## src/rtl/instr_fetch_ctrl.sv

```systemverilog
// Instruction fetch sequencer: owns the PC, reads the asynchronous instruction ROM,
// and queues fetched words in an in-order buffer for decode (valid/ready).
module instr_fetch_ctrl #(
    parameter logic [31:0] RESET_PC   = 32'h0000_0000,
    parameter int unsigned IMEM_WORDS = 256,
    parameter int unsigned BUF_DEPTH  = 2
) (
    input  logic        clk,
    input  logic        rst_n,
    input  logic        start,
    input  logic        halt,
    input  logic        redirect_valid,
    input  logic [31:0] redirect_pc,
    output logic [31:0] imem_addr,
    input  logic [31:0] imem_instr,
    output logic        id_valid,
    input  logic        id_ready,
    output logic [31:0] id_instr,
    output logic [31:0] id_pc,
    output logic [31:0] id_pc_plus4,
    output logic [1:0]  state,
    output logic        addr_err
);

    localparam int unsigned   PW       = $clog2(BUF_DEPTH);
    localparam int unsigned   CW       = $clog2(BUF_DEPTH + 1);
    localparam logic [CW-1:0] FULL     = CW'(BUF_DEPTH);
    localparam logic [31:0]   PC_LIMIT = 32'(IMEM_WORDS * 4);

    typedef enum logic [1:0] {
        IDLE  = 2'b00,
        RUN   = 2'b01,
        HALT  = 2'b10,
        FAULT = 2'b11
    } state_t;

    state_t        cur_state, nxt_state;
    logic [31:0]   pc;
    logic [PW-1:0] rd_ptr, wr_ptr;
    logic [CW-1:0] count;
    logic [31:0]   buf_pc    [BUF_DEPTH];
    logic [31:0]   buf_instr [BUF_DEPTH];
    logic          pop, push, flush, fault;

    function automatic logic bad_addr(input logic [31:0] a);
        return (a[1:0] != 2'b00) || (a >= PC_LIMIT);
    endfunction

    assign pop = id_valid && id_ready;

    always_ff @(posedge clk or negedge rst_n) begin
        if (!rst_n) begin
            cur_state <= IDLE;
        end else begin
            cur_state <= nxt_state;
        end
    end

    always_comb begin
        nxt_state = cur_state;
        push      = 1'b0;
        flush     = 1'b0;
        fault     = 1'b0;
        unique case (cur_state)
            IDLE: begin
                if (start) nxt_state = RUN;
            end
            RUN: begin
                if (redirect_valid) begin
                    flush = 1'b1;
                    fault = bad_addr(redirect_pc);
                end else begin
                    fault = bad_addr(pc);
                    // halt blocks the fetch in its own cycle so the PC parks at the halt point
                    push  = !fault && !halt && ((count != FULL) || pop);
                end
                if (fault)     nxt_state = FAULT;
                else if (halt) nxt_state = HALT;
            end
            HALT: begin
                if (redirect_valid) begin
                    flush = 1'b1;
                    fault = bad_addr(redirect_pc);
                end
                if (fault)                nxt_state = FAULT;
                else if (start && !halt)  nxt_state = RUN;
            end
            FAULT: begin
                nxt_state = FAULT;
            end
        endcase
    end

    always_ff @(posedge clk or negedge rst_n) begin
        if (!rst_n) begin
            pc       <= RESET_PC;
            count    <= '0;
            rd_ptr   <= '0;
            wr_ptr   <= '0;
            addr_err <= 1'b0;
        end else begin
            if (fault) addr_err <= 1'b1;
            if (flush) begin
                // a pop in this cycle is simply dropped from the pointers along with everything else
                pc     <= redirect_pc;
                count  <= '0;
                rd_ptr <= '0;
                wr_ptr <= '0;
            end else begin
                if (push) begin
                    wr_ptr <= wr_ptr + PW'(1);
                    pc     <= pc + 32'd4;
                end
                if (pop) rd_ptr <= rd_ptr + PW'(1);
                case ({push, pop})
                    2'b10:   count <= count + CW'(1);
                    2'b01:   count <= count - CW'(1);
                    default: count <= count;
                endcase
            end
        end
    end

    always_ff @(posedge clk) begin
        if (push) begin
            buf_pc[wr_ptr]    <= pc;
            buf_instr[wr_ptr] <= imem_instr;
        end
    end

    assign imem_addr   = pc;
    assign id_valid    = (count != '0);
    assign id_instr    = id_valid ? buf_instr[rd_ptr] : '0;
    assign id_pc       = id_valid ? buf_pc[rd_ptr] : '0;
    assign id_pc_plus4 = id_pc + 32'd4;
    assign state       = cur_state;

endmodule

```

## config.mk

```make
export PLATFORM = asap7
export DESIGN_NAME = instr_fetch_ctrl
export DESIGN_NICKNAME = d
export VERILOG_FILES = /design/src/rtl/instr_fetch_ctrl.sv
export SDC_FILE = /design/constraint.sdc
export NUM_CORES = 1
export LEC_CHECK = 0
export BUFFER_PORTS_ARGS = -buffer_cell BUFx2_ASAP7_75t_R
export CELL_PAD_IN_SITES_DETAIL_PLACEMENT = 0
export CELL_PAD_IN_SITES_GLOBAL_PLACEMENT = 1
export CORE_MARGIN = 2.5
export CORE_UTILIZATION = 25
export CORNER = BC
export DETAILED_ROUTE_END_ITERATION = 10
export GPL_TIMING_DRIVEN = 1
export PLACE_DENSITY_LB_ADDON = 0.1
export SKIP_CTS_REPAIR_TIMING = 1
export SLEW_MARGIN = 20
export SYNTH_ARGS = -nofsm -noshare
export SYNTH_HDL_FRONTEND = slang
export SYNTH_SLANG_ARGS = --single-unit
export TNS_END_PERCENT = 50
```

## constraint.sdc

```tcl
# times in ps, capacitances in fF
create_clock -name clk -period 315 [get_ports clk]
set_clock_uncertainty 20 [all_clocks]
set_input_delay 15.75 -clock clk [delete_from_list [all_inputs] [get_ports clk]]
set_output_delay 15.75 -clock clk [all_outputs]
set_load 1 [all_outputs]
```

==> results of run 1 <==
registers in the layout (all words and copies together), names as in the netlist:
signal	flops
buf_instr	64
buf_pc	64
imem_addr	32
count	2
state	2
addr_err	1
rd_ptr	1
wr_ptr	1
metal layers:
metal  part of all wire  track usage  vias to the layer above
M7                    0            0                        -
M6                    0            0                        0
M5                0.051       0.0248                        0
M4                0.097       0.0383                      117
M3                 0.45       0.0974                      322
M2                 0.40        0.110                     4800
M1                    -            -                     3799
cell type report:
type                    count  area share
well taps                 158      0.0279
flip-flops and latches    167       0.316
clock inverters             8     0.00397
inverters                 110      0.0291
tie cells                  39      0.0103
multi-input cells         543       0.329
clock buffers              24      0.0424
repair buffers            505       0.241
path summary, 6_finish.rpt:
check,from,endpoint,slack (ps),cells after the start
worst max-delay path,rd_ptr,id_pc_plus4[29],-43,11
worst min-delay path,redirect_pc[4],imem_addr[4],-38,3
worst max register to register,imem_addr[12],buf_instr[0][15],30,8
worst min register to register,buf_pc[0][25],buf_pc[0][25],17,1
max in group asynchronous,rst_n,count[1],238,5
min in group asynchronous,rst_n,imem_addr[14],8,5
per-stage QoR:
step / instance area [µm²] / total power, mW
final: 165 / 3.16
after detailed placement: 134 / 1.99
after global routing: 165 / 3.30
after floorplan: 119 / 1.65
after CTS: 142 / 3.00
after global placement: 134 / 1.99
synth_stat cells:
cell type                count
AND5x1_ASAP7_75t_R           3
AND2x2_ASAP7_75t_R          99
AND4x2_ASAP7_75t_R           2
OA21x2_ASAP7_75t_R          16
AOI21x1_ASAP7_75t_R         10
OR2x2_ASAP7_75t_R            3
AND3x1_ASAP7_75t_R          21
DFFASRHQNx1_ASAP7_75t_R     39
OR3x1_ASAP7_75t_R           11
AND4x1_ASAP7_75t_R           9
TIEHIx1_ASAP7_75t_R          1
OA211x2_ASAP7_75t_R         61
OR5x1_ASAP7_75t_R            3
AO32x1_ASAP7_75t_R           3
NOR2x1_ASAP7_75t_R          69
NAND2x1_ASAP7_75t_R         80
AO21x1_ASAP7_75t_R         101
OR4x1_ASAP7_75t_R            8
BUFx12f_ASAP7_75t_R          2
XOR2x1_ASAP7_75t_R           4
XOR2x2_ASAP7_75t_R          13
NAND2x2_ASAP7_75t_R          1
XNOR2x2_ASAP7_75t_R         18
BUFx3_ASAP7_75t_R           14
AO221x1_ASAP7_75t_R          2
DFFHQNx1_ASAP7_75t_R       128
OAI21x1_ASAP7_75t_R          2
BUFx2_ASAP7_75t_R           58
NOR3x1_ASAP7_75t_R           1
BUFx6f_ASAP7_75t_R           6
AND2x4_ASAP7_75t_R           1
INVx1_ASAP7_75t_R          110
cell usage in the layout, fill, tap and decap left out, drive strengths merged, types with 8 or more instances in the layout:
cell type / instances
BUF: 529
DFFHQN: 128
INV: 118
AO21: 101
AND2: 100
NAND2: 83
NOR2: 69
OA211: 61
DFFASRHQN: 39
TIEHI: 39
AND3: 21
XNOR2: 18
XOR2: 17
OA21: 16
OR3: 11
AND4: 11
AOI21: 10
OR4: 8
cell families (layout without fill, tap and decap cells):
kind of cell | count (synthesis) | after routing | synth area share
and+or+nand+nor | 311 | 313 | 0.238
AOI/OAI and AO/OA | 195 | 195 | 0.168
buffers and inverters | 190 | 647 | 0.0997
DFF | 167 | 167 | 0.445
xor gates and xnor gates | 35 | 35 | 0.0485
other | 1 | 39 | 0.000374
worst max-delay path, delay by kind of cell (launching register included):
kind,cells,cell delay [ps]
xor gates and xnor gates,1,25
AOI/OAI and AO/OA,1,31
and+or+nand+nor,5,72
DFF,1,59
buffers and inverters,4,65
report_power, final:
part	internal [mW]	switching (mW)	total (mW)
Combinational	0.770	0.592	1.36
Sequential	0.766	0.0153	0.781
Clock	0.649	0.369	1.02
Total	2.18	0.976	3.16
==> impl_results.md, run 1 <==
- Status: finished with violations
- Failing checks: hold timing, setup timing
- Fraction of layout instances using a drive strength above 1: 0.548
- Maximum buffer depth of the clock tree: 2
- CTS tree: built
- Top cell by count, worst path: NAND2x1_ASAP7_75t_R
- Chip width: 26.6 µm
- Cell with the largest stage delay on the worst path: DFFASRHQNx1_ASAP7_75t_R
- Half-perimeter wire length after placement: 2430 µm
- Final setup violation count: 23
- Worst-case setup margin in the final layout: -43.5 ps
- Vias in the first global route: 7549
- M3 WL post-DR: 1540 µm
- Static leakage: 112 nW
- Final hold violations: 39
- Number of sinks handled by clock tree synthesis: 167
- Setup slack at placement: 11.8 ps
- Final #Nets: 1453
- Distinct cells, synth: 32
- Total area of multi-input combinational cells: 54.3 µm²
- Share of the synthesized area in the top cell type: 0.319
- Cell area after synthesis: 117 µm²
- Clock H-tree levels: 4
- Clock input transition at the sequential cells of the worst setup and hold paths: 11 ps
- Initial DRT Pass Iterations: 3
- Largest stage delay on the critical path: 59 ps
- # IOs: 202
- CTS buffer count: 17
- Area of the placeable core: 460 µm²
- Vias per Instance: 5.82
- Area grow syn2layout: 41.1%
- Residual DRC: 0
- Register area share after synthesis: 0.445
- Root buf cell: BUFx8_ASAP7_75t_R
- Avg Inst Size Synth: 0.130 µm²
- Setup crit end kind: output port
- Synth Register Bits: 167
- Crit Path Category: reg2out
- Cell accounting for the most synthesized area: DFFHQNx1_ASAP7_75t_R
- Final-layout setup total negative slack: -691 ps
- Cell row count: 79
- Fmax: 2790 MHz
- DRT Wirelength: 3430 µm
- Worst hold slack: -37.5 ps
- Required @ worst endpoint: 279 ps
- Total overflow reported by the global router: 0
- Post-Syn Instances: 899
- DRC marker count from the first detailed-route iteration: 101
- Cell types with the largest area share after synthesis: DFFHQNx1_ASAP7_75t_R (32%), DFFASRHQNx1_ASAP7_75t_R (13%), AO21x1_ASAP7_75t_R (7.6%)
- Sequential standard cell area: 52.1 µm²
- Wire length on M2: 1380 µm
- Biggest fanout along the worst timing path: 17
- Total M4 wirelength after detailed routing: 334 µm
- Yosys synthesis warning count: 1
- Path type of the worst min-delay path: in2reg
- Wire length per cell: 2.21 µm
- Post-Route Utilization: 0.359
- Wire length of the first global-routing pass: 4650 µm
- Gr usage total: 0.0546
- Arrival time of data at the critical path endpoint: 323 ps
- Startpoint class of the critical path: register
- Antenna-violating nets left: 0
- Effective utilization at floorplan: 0.255
- Buffers on Ports: 201
- Filler cell count: 2362
- Antenna cells: 0
- Minimum period implied by the final worst setup slack: 358 ps
- Vias after detailed routing: 9038
- Slew Limit Headroom: 0.588
- Clock latency on the worst-skew pair: 61 ps
- Tightest Pin Transition: 132 ps
- Number of non-filler instances in the completed layout: 1554
- Final max-slew violation count: 0
- Maxcap violations: 0
- Cells along the critical path: BUFx6f > BUFx16f > NAND2x1 > OA211x2 > AND3x1 > AND2x4 > AND3x4 > BUFx3 > NAND2x1 > XNOR2x2 > BUFx2
- Total Die Area: 709 µm²
- Cell total after placement: 1241
- Power density over cell area: 19100 nW/µm²
- Unrepaired setup endpoints after global routing: yes
- Placer congestion estimate: 0.512
- Die H: 26.6 µm
- Share of the cycle needed by the critical path after routing: 1.14
- Largest net degree at the start of global routing: 73
- Highest ir drop seen on vdd: 0.00805 V
(Power assumes the default switching activity.)
==> inputs of run 2 (changes only) <==
ABC_AREA = 1   (was default)
CORE_UTILIZATION = 40   (was 25)
==> impl_results.md, run 2 <==
- Status: finished with violations (unchanged)
- Failing checks: hold timing, setup timing (unchanged)
- Share of the synthesized area in the top cell type: 0.293 (was 0.319)
- Post-Syn Instances: 968 (was 899)
- Most instantiated cells after synthesis: NOR2x1_ASAP7_75t_R (202), AO21x1_ASAP7_75t_R (153), DFFHQNx1_ASAP7_75t_R (128) (was DFFHQNx1_ASAP7_75t_R (128), INVx1_ASAP7_75t_R (110), AO21x1_ASAP7_75t_R (101))
- Buf+Inv Stages, Crit Path: 5 (was 4)
- Wire length on M2: 1290 µm (was 1380 µm)
- Cell with the largest stage delay on the worst path: DFFASRHQNx1_ASAP7_75t_R (unchanged)
- M3 WL post-DR: 1610 µm (was 1540 µm)
- Wire length of the first global-routing pass: 4750 µm (was 4650 µm)
- Fmax: 2930 MHz (was 2790 MHz)
- Final hold violations: 68 (was 39)
- Parity-gate share of the synthesized area counting xor and xnor cells: 0.0289 (was 0.0485)
- DRT Wirelength: 3420 µm (was 3430 µm)
- DRC marker count from the first detailed-route iteration: 163 (was 101)
- Minimum period implied by the final worst setup slack: 342 ps (was 358 ps)
- Synth Flop Type: DFFHQNx1_ASAP7_75t_R (unchanged)
- Crit Path Category: reg2out (unchanged)
- Avg Inst Size Synth: 0.132 µm² (was 0.130 µm²)
- Maxcap violations: 0 (unchanged)
- Clock latency on the worst-skew pair: 64 ps (was 61 ps)
- Worst hold slack: -45.8 ps (was -37.5 ps)
- Vias in the first global route: 8240 (was 7549)
- Gr usage total: 0.0719 (was 0.0546)
- Total Die Area: 522 µm² (was 709 µm²)
- Cell accounting for the most synthesized area: DFFHQNx1_ASAP7_75t_R (unchanged)
- Cell total after placement: 1306 (was 1241)
- Yosys synthesis warning count: 1 (unchanged)
- Cell types with the largest area share after synthesis: DFFHQNx1_ASAP7_75t_R (29%), NOR2x1_ASAP7_75t_R (14%), DFFASRHQNx1_ASAP7_75t_R (12%) (was DFFHQNx1_ASAP7_75t_R (32%), DFFASRHQNx1_ASAP7_75t_R (13%), AO21x1_ASAP7_75t_R (7.6%))
- Top layer used by detailed routing: M5 (unchanged)
- Worst-case setup margin in the final layout: -26.6 ps (was -43.5 ps)
- Largest net degree at the start of global routing: 41 (was 73)
- Slew Limit Headroom: 0.569 (was 0.588)
- Crit Reg-Reg Startpoint: state[1] (was imem_addr[12])
- Maximum buffer depth of the clock tree: 2 (unchanged)
- Required @ worst endpoint: 279 ps (about the same)
- Buffers on Ports: 201 (unchanged)
- Area of the placeable core: 312 µm² (was 460 µm²)
- CTS buffer count: 17 (unchanged)
- Residual DRC: 0 (unchanged)
- Filler cell count: 1736 (was 2362)
- Chip width: 22.8 µm (was 26.6 µm)
- Leading cell type in the layout, fill and taps excluded: BUFx2_ASAP7_75t_R (unchanged)
- Total M4 wirelength after detailed routing: 366 µm (was 334 µm)
- Final #Nets: 1579 (was 1453)
- Cell area after synthesis: 127 µm² (was 117 µm²)
- Antenna cells: 0 (unchanged)
- Compound-cell area share of the yosys netlist: 0.206 (was 0.168)
- Register area share after synthesis: 0.409 (was 0.445)
- Cells along the critical path: BUFx6f > BUFx6f > NAND2x1 > AOI21x1 > NAND2x1 > INVx1 > NAND2x2 > NOR3x2 > BUFx3 > NAND2x1 > XOR2x2 > BUFx2 (was BUFx6f > BUFx16f > NAND2x1 > OA211x2 > AND3x1 > AND2x4 > AND3x4 > BUFx3 > NAND2x1 > XNOR2x2 > BUFx2)
- Arrival time of data at the critical path endpoint: 306 ps (was 323 ps)
- Clock input transition at the sequential cells of the worst setup and hold paths: 15 ps (was 11 ps)
- Category of cells accounting for the largest share of critical-path delay: buffers and inverters (was simple AND/OR/NAND/NOR gates)
- Most frequent cells in the layout: BUFx2_ASAP7_75t_R (474), NOR2x1_ASAP7_75t_R (198), AO21x1_ASAP7_75t_R (153) (was BUFx2_ASAP7_75t_R (455), DFFHQNx1_ASAP7_75t_R (128), INVx1_ASAP7_75t_R (110))
- Number of non-filler instances in the completed layout: 1652 (was 1554)
- Antenna-violating nets left: 0 (unchanged)
- Area grow syn2layout: 38.2% (was 41.1%)
- Final setup violation count: 24 (was 23)
- Most used standard cell by instance count after synthesis: NOR2x1_ASAP7_75t_R (was DFFHQNx1_ASAP7_75t_R)
- Initial DRT Pass Iterations: 4 (was 3)
- Sequential standard cell area: 52.1 µm² (unchanged)
- Vias after detailed routing: 10.1k (was 9038)
- Biggest fanout along the worst timing path: 10 (was 17)
- Largest stage delay on the critical path: 43 ps (was 59 ps)
- Fraction of layout instances using a drive strength above 1: 0.440 (was 0.548)
- Cell row count: 65 (was 79)
- Synth Register Bits: 167 (unchanged)
- Wire length per cell: 2.07 µm (was 2.21 µm)
- # IOs: 202 (unchanged)
- Distinct cells, synth: 36 (was 32)
- Vias per Instance: 6.11 (was 5.82)
- Final max-slew violation count: 0 (unchanged)
- CTS tree: built (unchanged)
- Die H: 22.8 µm (was 26.6 µm)
- Adder-cell share of the synthesized area: 0 (unchanged)
- Clock H-tree levels: 4 (unchanged)
- Top cell by count, worst path: NAND2x1_ASAP7_75t_R (unchanged)
- Total area of multi-input combinational cells: 67.4 µm² (was 54.3 µm²)
- Dominant combinational cell family by area after synthesis: simple AND/OR/NAND/NOR gates (unchanged)
- Total overflow reported by the global router: 0 (unchanged)
- Startpoint of the worst setup timing path: rd_ptr (unchanged)
- Tightest Pin Transition: 138 ps (was 132 ps)
- Share of flip-flops with an asynchronous set or reset: 0.234 (unchanged)
- Path type of the worst min-delay path: in2async (was in2reg)
- Static leakage: 112 nW (about the same)
- Share of the cycle needed by the critical path after routing: 1.08 (was 1.14)
- Root buf cell: BUFx4_ASAP7_75t_R (was BUFx8_ASAP7_75t_R)
- Startpoint class of the critical path: register (unchanged)
- Placer congestion estimate: 0.571 (was 0.512)
- Half-perimeter wire length after placement: 2430 µm (about the same)
- Number of sinks handled by clock tree synthesis: 167 (unchanged)
- Effective utilization at floorplan: 0.409 (was 0.255)
- Area share of and/or/nand/nor cells after synthesis: 0.284 (was 0.238)
- Setup crit end kind: output port (unchanged)
- Highest ir drop seen on vdd: 0.00651 V (was 0.00805 V)
- Power density over cell area: 19800 nW/µm² (was 19100 nW/µm²)
- Unrepaired setup endpoints after global routing: yes (unchanged)
- Overall power consumption: 3.49 mW (was 3.16 mW)
==> run 2: cell types whose count changed in the layout (fill, tap and decap cells not counted), sizes merged, moves of 12 or more <==
cell / before / now
AND2: 100 / 30
AO21: 101 / 153
AO22: 0 / 13
AOI21: 10 / 58
BUF: 529 / 564
INV: 118 / 93
NAND2: 83 / 68
NAND3: 0 / 18
NOR2: 69 / 205
NOR3: 1 / 13
OA211: 61 / 2
OAI21: 2 / 19
XNOR2: 18 / 2
==> run 2: cells by family (layout without fill, tap and decap cells) <==
kind of cell	count (synthesis)	in the layout
compound gates	259	259
xor+xnor	23	23
buf+inv	142	658
flops	167	167
other cells	1	39
simple gates	376	376
==> run 2: power by group <==
part | switching, mW | total [mW] | internal, mW
Sequential | 0.00611 | 0.748 | 0.742
Clock | 0.338 | 0.727 | 0.389
Combinational | 1.06 | 2.02 | 0.961
Total | 1.40 | 3.49 | 2.09
==> run 2: metrics by stage <==
stage	cell area, µm²	util	setup TNS (ps)	setup slack [ps]
floorplan	129	-	0	46.1
global placement	145	0.466	0	17.9
detailed placement	145	0.466	0	14.9
CTS	151	0.483	-968	-54.9
global route	176	0.565	-814	-41.8
finish	176	0.565	-456	-26.6
==> run 2: worst paths after layout <==
kind | end | slack [ps] | cells past startpoint
max in group asynchronous | state[1] | 287 | 1
worst max-delay path | id_pc_plus4[13] | -27 | 12
worst min register to register | buf_pc[1][19] | 16 | 1
worst min-delay path | imem_addr[31] | -46 | 1
worst max register to register | buf_instr[1][18] | 25 | 9
min in group clk | imem_addr[29] | -44 | 3
==> run 2: worst register-to-register path: stages, from the launching register on <==
cell and delay, ps:
DFFASRHQNx1_ASAP7_75t_R 53, INVx2_ASAP7_75t_R 14, NOR2x1_ASAP7_75t_R 15, OA211x2_ASAP7_75t_R 42, NAND2x2_ASAP7_75t_R 26, NOR2x2_ASAP7_75t_R 32, BUFx6f_ASAP7_75t_R 36, NOR2x1_ASAP7_75t_R 19
AO21x1_ASAP7_75t_R 13, BUFx2_ASAP7_75t_R 13
==> run 2: area by class of cell <==
cell class	count	area share
Sequential cell	167	0.296
Tap cell	130	0.0215
Clock buffer	22	0.0238
Inverter	84	0.0218
Tie cell	39	0.00969
Timing Repair Buffer	542	0.238
Multi-Input combinational cell	658	0.383
Clock inverter	10	0.00695
==> run 2: metal layers <==
metal | track usage | vias up
M1 | - | 4177
M2 | 0.150 | 5367
M3 | 0.128 | 433
M4 | 0.0467 | 122
M5 | 0.0305 | 0
M6 | 0 | 0
M7 | 0 | -
==> inputs of run 3 (changes only) <==
SETUP_SLACK_MARGIN = 15.0   (was default)
TNS_END_PERCENT = 10   (was 50)
==> impl_results.md, run 3 (synthesis results as in run 2) <==
- Placer congestion estimate: 0.571 (unchanged)
- Root buf cell: BUFx4_ASAP7_75t_R (unchanged)
- Cell row count: 65 (unchanged)
- Clock input transition at the sequential cells of the worst setup and hold paths: 15 ps (about the same)
- Crit Path Category: reg2out (unchanged)
- # IOs: 202 (unchanged)
- Number of non-filler instances in the completed layout: 1654 (was 1652)
- Half-perimeter wire length after placement: 2430 µm (unchanged)
- Total overflow reported by the global router: 0 (unchanged)
- CTS buffer count: 17 (unchanged)
- Required @ worst endpoint: 279 ps (about the same)
- Cells along the critical path: BUFx6f > BUFx6f > NAND2x1 > AOI21x1 > NAND2x1 > INVx1 > NAND2x2 > NOR3x2 > BUFx6f > NAND3x2 > OAI21x1 > NAND2x1 > BUFx2 (was BUFx6f > BUFx6f > NAND2x1 > AOI21x1 > NAND2x1 > INVx1 > NAND2x2 > NOR3x2 > BUFx3 > NAND2x1 > XOR2x2 > BUFx2)
- Cell total after placement: 1306 (unchanged)
- Arrival time of data at the critical path endpoint: 306 ps (about the same)
- Antenna cells: 0 (unchanged)
- DRT Wirelength: 3390 µm (was 3420 µm)
- Die H: 22.8 µm (unchanged)
- Setup slack at placement: 14.9 ps (unchanged)
- Largest stage delay on the critical path: 43 ps (about the same)
- Final setup violation count: 24 (unchanged)
- Residual DRC: 0 (unchanged)
- Overall power consumption: 3.50 mW (was 3.49 mW)
- Wire length of the first global-routing pass: 4750 µm (unchanged)
- Static leakage: 111 nW (was 112 nW)
- Unrepaired setup endpoints after global routing: yes (unchanged)
- Share of the cycle needed by the critical path after routing: 1.08 (about the same)
- DRC marker count from the first detailed-route iteration: 138 (was 163)
- Wire length per cell: 2.05 µm (was 2.07 µm)
- Fraction of layout instances using a drive strength above 1: 0.441 (was 0.440)
- Slew Limit Headroom: 0.563 (was 0.569)
- Vias in the first global route: 8240 (unchanged)
- Total Die Area: 522 µm² (unchanged)
- Final-layout setup total negative slack: -463 ps (was -456 ps)
- Maximum buffer depth of the clock tree: 2 (unchanged)
- Minimum period implied by the final worst setup slack: 341 ps (was 342 ps)
- Buffers on Ports: 201 (unchanged)
- Initial DRT Pass Iterations: 4 (unchanged)
- Cell with the largest stage delay on the worst path: DFFASRHQNx1_ASAP7_75t_R (unchanged)
- Chip width: 22.8 µm (unchanged)
- Area grow syn2layout: 38.3% (was 38.2%)
- Worst-case setup margin in the final layout: -26.4 ps (was -26.6 ps)
- Worst hold slack: -45.9 ps (was -45.8 ps)
- Buf+Inv Stages, Crit Path: 5 (unchanged)
- Largest net degree at the start of global routing: 41 (unchanged)
- Vias after detailed routing: 10.1k (about the same)
- Number of sinks handled by clock tree synthesis: 167 (unchanged)
- Area of the placeable core: 312 µm² (unchanged)
- Failing checks: hold timing, setup timing (unchanged)
- Final max-slew violation count: 0 (unchanged)
- Fmax: 2930 MHz (about the same)
- Biggest fanout along the worst timing path: 10 (unchanged)
- Final standard cell area without fillers: 176 µm² (about the same)
- Final #Nets: 1581 (was 1579)
- Category of cells accounting for the largest share of critical-path delay: buffers and inverters (unchanged)
- Most frequent cells in the layout: BUFx2_ASAP7_75t_R (477), NOR2x1_ASAP7_75t_R (198), AO21x1_ASAP7_75t_R (153) (was BUFx2_ASAP7_75t_R (474), NOR2x1_ASAP7_75t_R (198), AO21x1_ASAP7_75t_R (153))
- Highest ir drop seen on vdd: 0.00657 V (was 0.00651 V)
- Post-Route Utilization: 0.565 (about the same)
- Effective utilization at floorplan: 0.409 (unchanged)
- Clock latency on the worst-skew pair: 64 ps (about the same)
- Path type of the worst min-delay path: in2async (unchanged)
- Setup crit end kind: output port (unchanged)
- Clock H-tree levels: 4 (unchanged)
- Antenna-violating nets left: 0 (unchanged)
- Maxcap violations: 0 (unchanged)
- Tightest Pin Transition: 140 ps (was 138 ps)
- Power density over cell area: 19900 nW/µm² (was 19800 nW/µm²)
- Vias per Instance: 6.08 (was 6.11)
- Leading cell type in the layout, fill and taps excluded: BUFx2_ASAP7_75t_R (unchanged)
- CTS tree: built (unchanged)
- Status: finished with violations (unchanged)
- Instance area at placement: 145 µm² (unchanged)
- Gr usage total: 0.0719 (unchanged)
- Startpoint class of the critical path: register (unchanged)
- Final hold violations: 60 (was 68)
==> run 3: final timing paths <==
kind	from	endpoint	slack (ps)	cells after the start
worst max-delay path	rd_ptr	id_pc_plus4[31]	-26	13
worst min-delay path	rst_n	imem_addr[31]	-46	1
worst max register to register	state[1]	buf_instr[1][25]	36	8
worst min register to register	buf_pc[1][19]	buf_pc[1][19]	16	1
max in group asynchronous	rst_n	state[1]	290	1
min in group clk	redirect_pc[3]	imem_addr[3]	-41	4
==> run 3: layer usage <==
metal	global-route usage	up-vias	wire length (µm)
M7	0	-	0
M6	0	0	0
M5	0.0305	0	147
M4	0.0467	124	382
M3	0.128	429	1590
M2	0.150	5322	1270
M1	-	4181	-
==> run 3: power breakdown <==
| group | total (mW) | internal [mW] | switching [mW] |
|---|---|---|---|
| sequential | 0.748 | 0.742 | 0.00611 |
| clock | 0.726 | 0.389 | 0.337 |
| combinational | 2.03 | 0.969 | 1.06 |
==> run 3: final cells by class <==
cell class | count | area (µm²)
multi-input combinational | 658 | 67.4
tap | 130 | 3.79
sequential | 167 | 52.1
clock inverter | 10 | 1.22
inverter | 84 | 3.83
tie | 39 | 1.71
fill | 1728 | 136
clock buffer | 22 | 4.18
timing repair buffer | 544 | 42.0
==> run 3: worst reg2reg max path: stages (launching register included) <==
cell,delay (ps)
DFFASRHQNx1_ASAP7_75t_R,53
INVx2_ASAP7_75t_R,14
NOR2x1_ASAP7_75t_R,15
OA211x2_ASAP7_75t_R,41
NAND2x2_ASAP7_75t_R,25
NOR2x2_ASAP7_75t_R,32
BUFx6f_ASAP7_75t_R,35
NOR2x1_ASAP7_75t_R,21
AO21x1_ASAP7_75t_R,13
